==> config.mk <==
export PLATFORM = asap7
export DESIGN_NAME = adc_spi_sequencer
export DESIGN_NICKNAME = d
export VERILOG_FILES = /design/src/rtl/adc_spi_sequencer.sv
export SDC_FILE = /design/constraint.sdc
export NUM_CORES = 1
export LEC_CHECK = 0
export BUFFER_PORTS_ARGS = -buffer_cell BUFx2_ASAP7_75t_R
export CORE_MARGIN = 3
export CORE_UTILIZATION = 40
export CORNER = BC
export CTS_CLUSTER_SIZE = 8
export DETAILED_ROUTE_END_ITERATION = 8
export GPL_ROUTABILITY_DRIVEN = 0
export SYNTH_ARGS = -nofsm -noshare
export SYNTH_HDL_FRONTEND = slang
export SYNTH_SLANG_ARGS = --single-unit
==> constraint.sdc <==
# times in ps, capacitances in fF
create_clock -name clk_usb -period 230 [get_ports clk_usb]
set_input_delay 46 -clock clk_usb [delete_from_list [all_inputs] [get_ports clk_usb]]
set_output_delay 46 -clock clk_usb [all_outputs]
set_load 10 [all_outputs]
==> src/rtl/adc_spi_sequencer.sv <==
// ADC serial-port sequencer: runs one 16-bit register frame (write or read)
// over a 3-wire SPI-style port, or pulses the ADC reset pin. All pins and
// status outputs are registered from the next-state decode, so each output
// reflects the FSM state in the same cycle the state is entered.
module adc_spi_sequencer #(
  parameter int pHALF       = 4,
  parameter int pRST_CYCLES = 16
) (
  input  logic       clk_usb,
  input  logic       reset_i,
  input  logic       start_i,
  input  logic       rw_i,
  input  logic [7:0] addr_i,
  input  logic [7:0] wdata_i,
  input  logic       rst_req_i,
  output logic       busy_o,
  output logic       done_o,
  output logic [7:0] rdata_o,
  output logic       ADC_SCLK,
  output logic       ADC_SEN,
  output logic       ADC_SDATA,
  output logic       ADC_RESET,
  input  logic       ADC_OVR_SDOUT
);

  typedef enum logic [2:0] {
    S_IDLE,
    S_SETUP,
    S_SHIFT,
    S_HOLD,
    S_ENDF,
    S_RSTP,
    S_DONE
  } state_t;

  // Terminal counts for the shared 8-bit cycle counter.
  localparam logic [7:0] HALF_LAST = 8'(pHALF - 1);
  localparam logic [7:0] RST_LAST  = 8'(pRST_CYCLES - 1);

  state_t      state_q, state_d;
  logic [7:0]  half_cnt_q, half_cnt_d;
  logic [3:0]  bit_cnt_q, bit_cnt_d;
  logic        phase_low_q, phase_low_d;
  logic [15:0] shift_q, shift_d;
  logic [7:0]  rdata_shift_q, rdata_shift_d;
  logic        rw_q, rw_d;
  logic [7:0]  rdata_q, rdata_d;
  logic        sclk_q, sclk_d;
  logic        sen_q, sen_d;
  logic        sdata_q, sdata_d;
  logic        rst_pin_q, rst_pin_d;
  logic        busy_q, busy_d;
  logic        done_q, done_d;
  logic        half_last;

  assign half_last = (half_cnt_q == HALF_LAST);

  // Next-state logic plus registered-output decode from the next state.
  always_comb begin
    state_d       = state_q;
    half_cnt_d    = half_cnt_q;
    bit_cnt_d     = bit_cnt_q;
    phase_low_d   = phase_low_q;
    shift_d       = shift_q;
    rdata_shift_d = rdata_shift_q;
    rw_d          = rw_q;
    rdata_d       = rdata_q;

    case (state_q)
      // DONE behaves like IDLE for new requests; reset pulse beats a frame.
      S_IDLE, S_DONE: begin
        state_d    = S_IDLE;
        half_cnt_d = '0;
        if (rst_req_i) begin
          state_d = S_RSTP;
        end else if (start_i) begin
          state_d       = S_SETUP;
          rw_d          = rw_i;
          shift_d       = {addr_i, (rw_i ? 8'h00 : wdata_i)};
          bit_cnt_d     = '0;
          phase_low_d   = 1'b0;
          rdata_shift_d = '0;
        end
      end
      S_SETUP: begin
        if (half_last) begin
          state_d     = S_SHIFT;
          half_cnt_d  = '0;
          bit_cnt_d   = '0;
          phase_low_d = 1'b0;
        end else begin
          half_cnt_d = half_cnt_q + 8'd1;
        end
      end
      S_SHIFT: begin
        if (!half_last) begin
          half_cnt_d = half_cnt_q + 8'd1;
        end else begin
          half_cnt_d = '0;
          if (!phase_low_q) begin
            // Last high cycle: capture read data for the second byte.
            phase_low_d = 1'b1;
            if (rw_q && bit_cnt_q[3]) begin
              rdata_shift_d = {rdata_shift_q[6:0], ADC_OVR_SDOUT};
            end
          end else if (bit_cnt_q == 4'd15) begin
            state_d     = S_HOLD;
            phase_low_d = 1'b0;
          end else begin
            // Next bit presented at the start of its high phase.
            bit_cnt_d   = bit_cnt_q + 4'd1;
            phase_low_d = 1'b0;
            shift_d     = {shift_q[14:0], 1'b0};
          end
        end
      end
      S_HOLD: begin
        if (half_last) begin
          state_d    = S_ENDF;
          half_cnt_d = '0;
        end else begin
          half_cnt_d = half_cnt_q + 8'd1;
        end
      end
      S_ENDF: begin
        if (half_last) begin
          state_d    = S_DONE;
          half_cnt_d = '0;
          if (rw_q) begin
            rdata_d = rdata_shift_q;
          end
        end else begin
          half_cnt_d = half_cnt_q + 8'd1;
        end
      end
      S_RSTP: begin
        if (half_cnt_q == RST_LAST) begin
          state_d    = S_DONE;
          half_cnt_d = '0;
        end else begin
          half_cnt_d = half_cnt_q + 8'd1;
        end
      end
      default: begin
        state_d    = S_IDLE;
        half_cnt_d = '0;
      end
    endcase

    sen_d     = !(state_d == S_SETUP || state_d == S_SHIFT || state_d == S_HOLD);
    sclk_d    = !(state_d == S_SHIFT && phase_low_d);
    sdata_d   = (state_d == S_SHIFT) && shift_d[15];
    rst_pin_d = (state_d == S_RSTP);
    busy_d    = !(state_d == S_IDLE || state_d == S_DONE);
    done_d    = (state_d == S_DONE);
  end

  // State, datapath and output registers with synchronous reset to idle.
  always_ff @(posedge clk_usb) begin
    if (reset_i) begin
      state_q       <= S_IDLE;
      half_cnt_q    <= '0;
      bit_cnt_q     <= '0;
      phase_low_q   <= 1'b0;
      shift_q       <= '0;
      rdata_shift_q <= '0;
      rw_q          <= 1'b0;
      rdata_q       <= '0;
      sclk_q        <= 1'b1;
      sen_q         <= 1'b1;
      sdata_q       <= 1'b0;
      rst_pin_q     <= 1'b0;
      busy_q        <= 1'b0;
      done_q        <= 1'b0;
    end else begin
      state_q       <= state_d;
      half_cnt_q    <= half_cnt_d;
      bit_cnt_q     <= bit_cnt_d;
      phase_low_q   <= phase_low_d;
      shift_q       <= shift_d;
      rdata_shift_q <= rdata_shift_d;
      rw_q          <= rw_d;
      rdata_q       <= rdata_d;
      sclk_q        <= sclk_d;
      sen_q         <= sen_d;
      sdata_q       <= sdata_d;
      rst_pin_q     <= rst_pin_d;
      busy_q        <= busy_d;
      done_q        <= done_d;
    end
  end

  assign ADC_SCLK  = sclk_q;
  assign ADC_SEN   = sen_q;
  assign ADC_SDATA = sdata_q;
  assign ADC_RESET = rst_pin_q;
  assign busy_o    = busy_q;
  assign done_o    = done_q;
  assign rdata_o   = rdata_q;

endmodule

==> flow_metrics.tcl <==
set metrics [dict create \
    hold_viol 0 \
    synth_ff_type "DFFHQNx1" \
    hp-start "wdata_i[0]" \
    portBuffers 35 \
    cap_violations 0 \
    clock_path_buffers 2 \
    drc 0 \
    yosys.area_share.simple 0.219 \
    n_antenna_cell 0 \
    synth_common_cells "55 x DFFHQNx1, 46 x INVx1, 28 x AO21x1, 26 x OA211x2, 19 x AO32x1" \
    hpwlAfterDp_um 688 \
    synth_area_leaders "DFFHQNx1 38%, OA211x2 7.1%, AO21x1 5.8%, AO32x1 5.2%, INVx1 4.7%" \
    hold_buffers 0 \
    synth_top_area_share 0.377 \
    htreeDepth 2 \
    die_w_um 16.3 \
    yosysSeqAreaShare 0.377 \
    setup_slack_ps 10.9 \
    clockRootBuffer "BUFx2" \
    synth_xor_area_frac 0.0226 \
    first_pass_iters 3 \
    hold_depth 3 \
    syn_area_per_cell_um2 0.127 \
    viasPerCell 7.13 \
    fin_skew_ps 5.88 \
    grt_pass1_wl_um 1460 \
    start_util 0.415 \
    drv_slew 0 \
    synth_warnings 1 \
    holdPathEnd "shift_q[0]" \
    cts_tree "done" \
    route.vias.total 3231 \
    cp_max_fo 10 \
    hold_path.class "in -> reg" \
    grt_overflow 0 \
    max_freq_mhz 4560 \
    cts_resized 0 \
    cts.sinks 55 \
    clock_latency_ps 46 \
    ys_ff_latch 55 \
    final_layout_size_suffix_gt1_frac 0.359 \
    rows 37 \
    reg2reg_depth 6 \
    outcome "complete, no violations" \
    worst_r2r_endpoint "ADC_SDATA" \
    crit_path_start_kind "flop" \
    ir_drop_mv 4.76 \
    area_growth_pct 14.8 \
    setup_viol 0 \
    worst_pin_slew_ps 91.0 \
    crit_arrival_ps 254 \
    synth-compound-area-share 0.289 \
    nets 400 \
    min_period_ps 219 \
    avgRoutedWirePerCell_um 2.04 \
    synth_comb_area_leader "compound AO/OA/AOI/OAI gates" \
    die_h_um 16.3 \
    yosysMostFrequentCell "DFFHQNx1" \
    fin_setup_tns_ps 0 \
    track_usage 0.0412 \
    pre_cts_ws_ps 15.3 \
    holdWs_ps 11.7 \
    synthAdderAreaFrac 0 \
    synth_nets 356 \
    core_area_um2 102 \
    path_class "reg -> reg" \
    yosysTopAreaCell "DFFHQNx1" \
    r2r-start "half_cnt_q[5]" \
    power.density_nw_per_um2 15700 \
    worstPathRequired_ps 265 \
    grt_max_degree 20 \
    synth_cells 334 \
    clkSlewWorstSetupHoldPaths_ps 45 \
    regToRegSetupSlack_ps 11 \
    leakagePower_nw 31.7 \
    post-route-period-util 0.953 \
    initialDrtViolationCount 125 \
    drtAntennaViolNets 0 \
    post-cts-setup-buffers 0 \
    ys_types 36 \
    first_global_vias 3036 \
    wl_um 924 \
    syn_area_um2 42.5 \
    cp-end-kind "flop" \
    crit_start "half_cnt_q[5]" \
    cts_made_buffers 5 \
    ys_async_sr_fraction 0 \
    worst_slew_margin_rel 0.716 \
    io_pins 36 \
    grt_setup_unrepaired "no" \
    die_area_um2 266 \
]
## routing by layer
layer	routed length [µm]	track usage	share of wire	vias to the layer above
M7	0	0	0	-
M6	0	0	0	0
M5	26	0.00941	0.028	0
M4	71	0.0115	0.077	25
M3	436	0.0811	0.47	168
M2	389	0.0970	0.42	1746
M1	-	-	-	1292
## power by group
part | leakage [nW] | internal [mW] | switching, mW
Sequential | 8.95 | 0.381 | 0.00783
Clock | 0.888 | 0.0999 | 0.136
Combinational | 21.9 | 0.0646 | 0.0789
Total | 31.7 | 0.546 | 0.223
## cell type report
type,count,area (µm²)
fillers,556,53.7
inverters,46,2.01
repair buffers,60,4.80
multi-input cells,210,22.5
flip-flops and latches,55,16.0
well taps,74,2.16
clock inverters,2,0.467
clock buffers,6,0.802
## logic make-up after synthesis
group | Yosys count
compound gates | 108
xor+xnor | 6
buf+inv | 69
flops | 55
simple gates | 96
## metrics by stage
step | power [mW] | cell area (µm²) | util | std cells
after floorplan | 0.517 | 42.5 | - | 334
after global placement | 0.545 | 47.5 | 0.464 | 445
after detailed placement | 0.545 | 47.5 | 0.464 | 445
after CTS | 0.772 | 48.8 | 0.476 | 453
after global routing | 0.789 | 48.8 | 0.476 | 453
final | 0.768 | 48.8 | 0.476 | 453
## state kept, by name, summed over array words and instances (netlist names)
name,count
ADC_RESET,1
ADC_SCLK,1
ADC_SDATA,1
ADC_SEN,1
bit_cnt_q,4
busy_o,1
done_o,1
half_cnt_q,8
phase_low_q,1
rdata_o,8
rdata_shift_q,8
rw_q,1
shift_q,16
state_q,3
## placed cells by master, fill, tap and decap left out, types with 14 or more instances in the layout
cell       n
BUFx3     24
BUFx2     40
AND3x1    15
DFFHQNx1  55
NAND2x1   14
AO32x1    19
OA211x2   26
INVx1     46
AO21x1    28
AND2x2    16
## worst max-delay path: stages, from the launching register on
cell and delay, ps:
DFFHQNx1 50, AND4x1 30, AND5x1 37, BUFx3 24, AO32x1 21, OA31x2 22, AND4x1 22
## how the worst max path moves through the flow
stage | to | slack, ps | depth (start not counted)
after floorplan | shift_q[13] | 18 | 7
after global placement | bit_cnt_q[2] | 18 | 6
after detailed placement | bit_cnt_q[2] | 15 | 6
after CTS | ADC_SDATA | 13 | 6
after global routing | ADC_SDATA | 5 | 6
final | ADC_SDATA | 11 | 6
(Power assumes the default switching activity.)
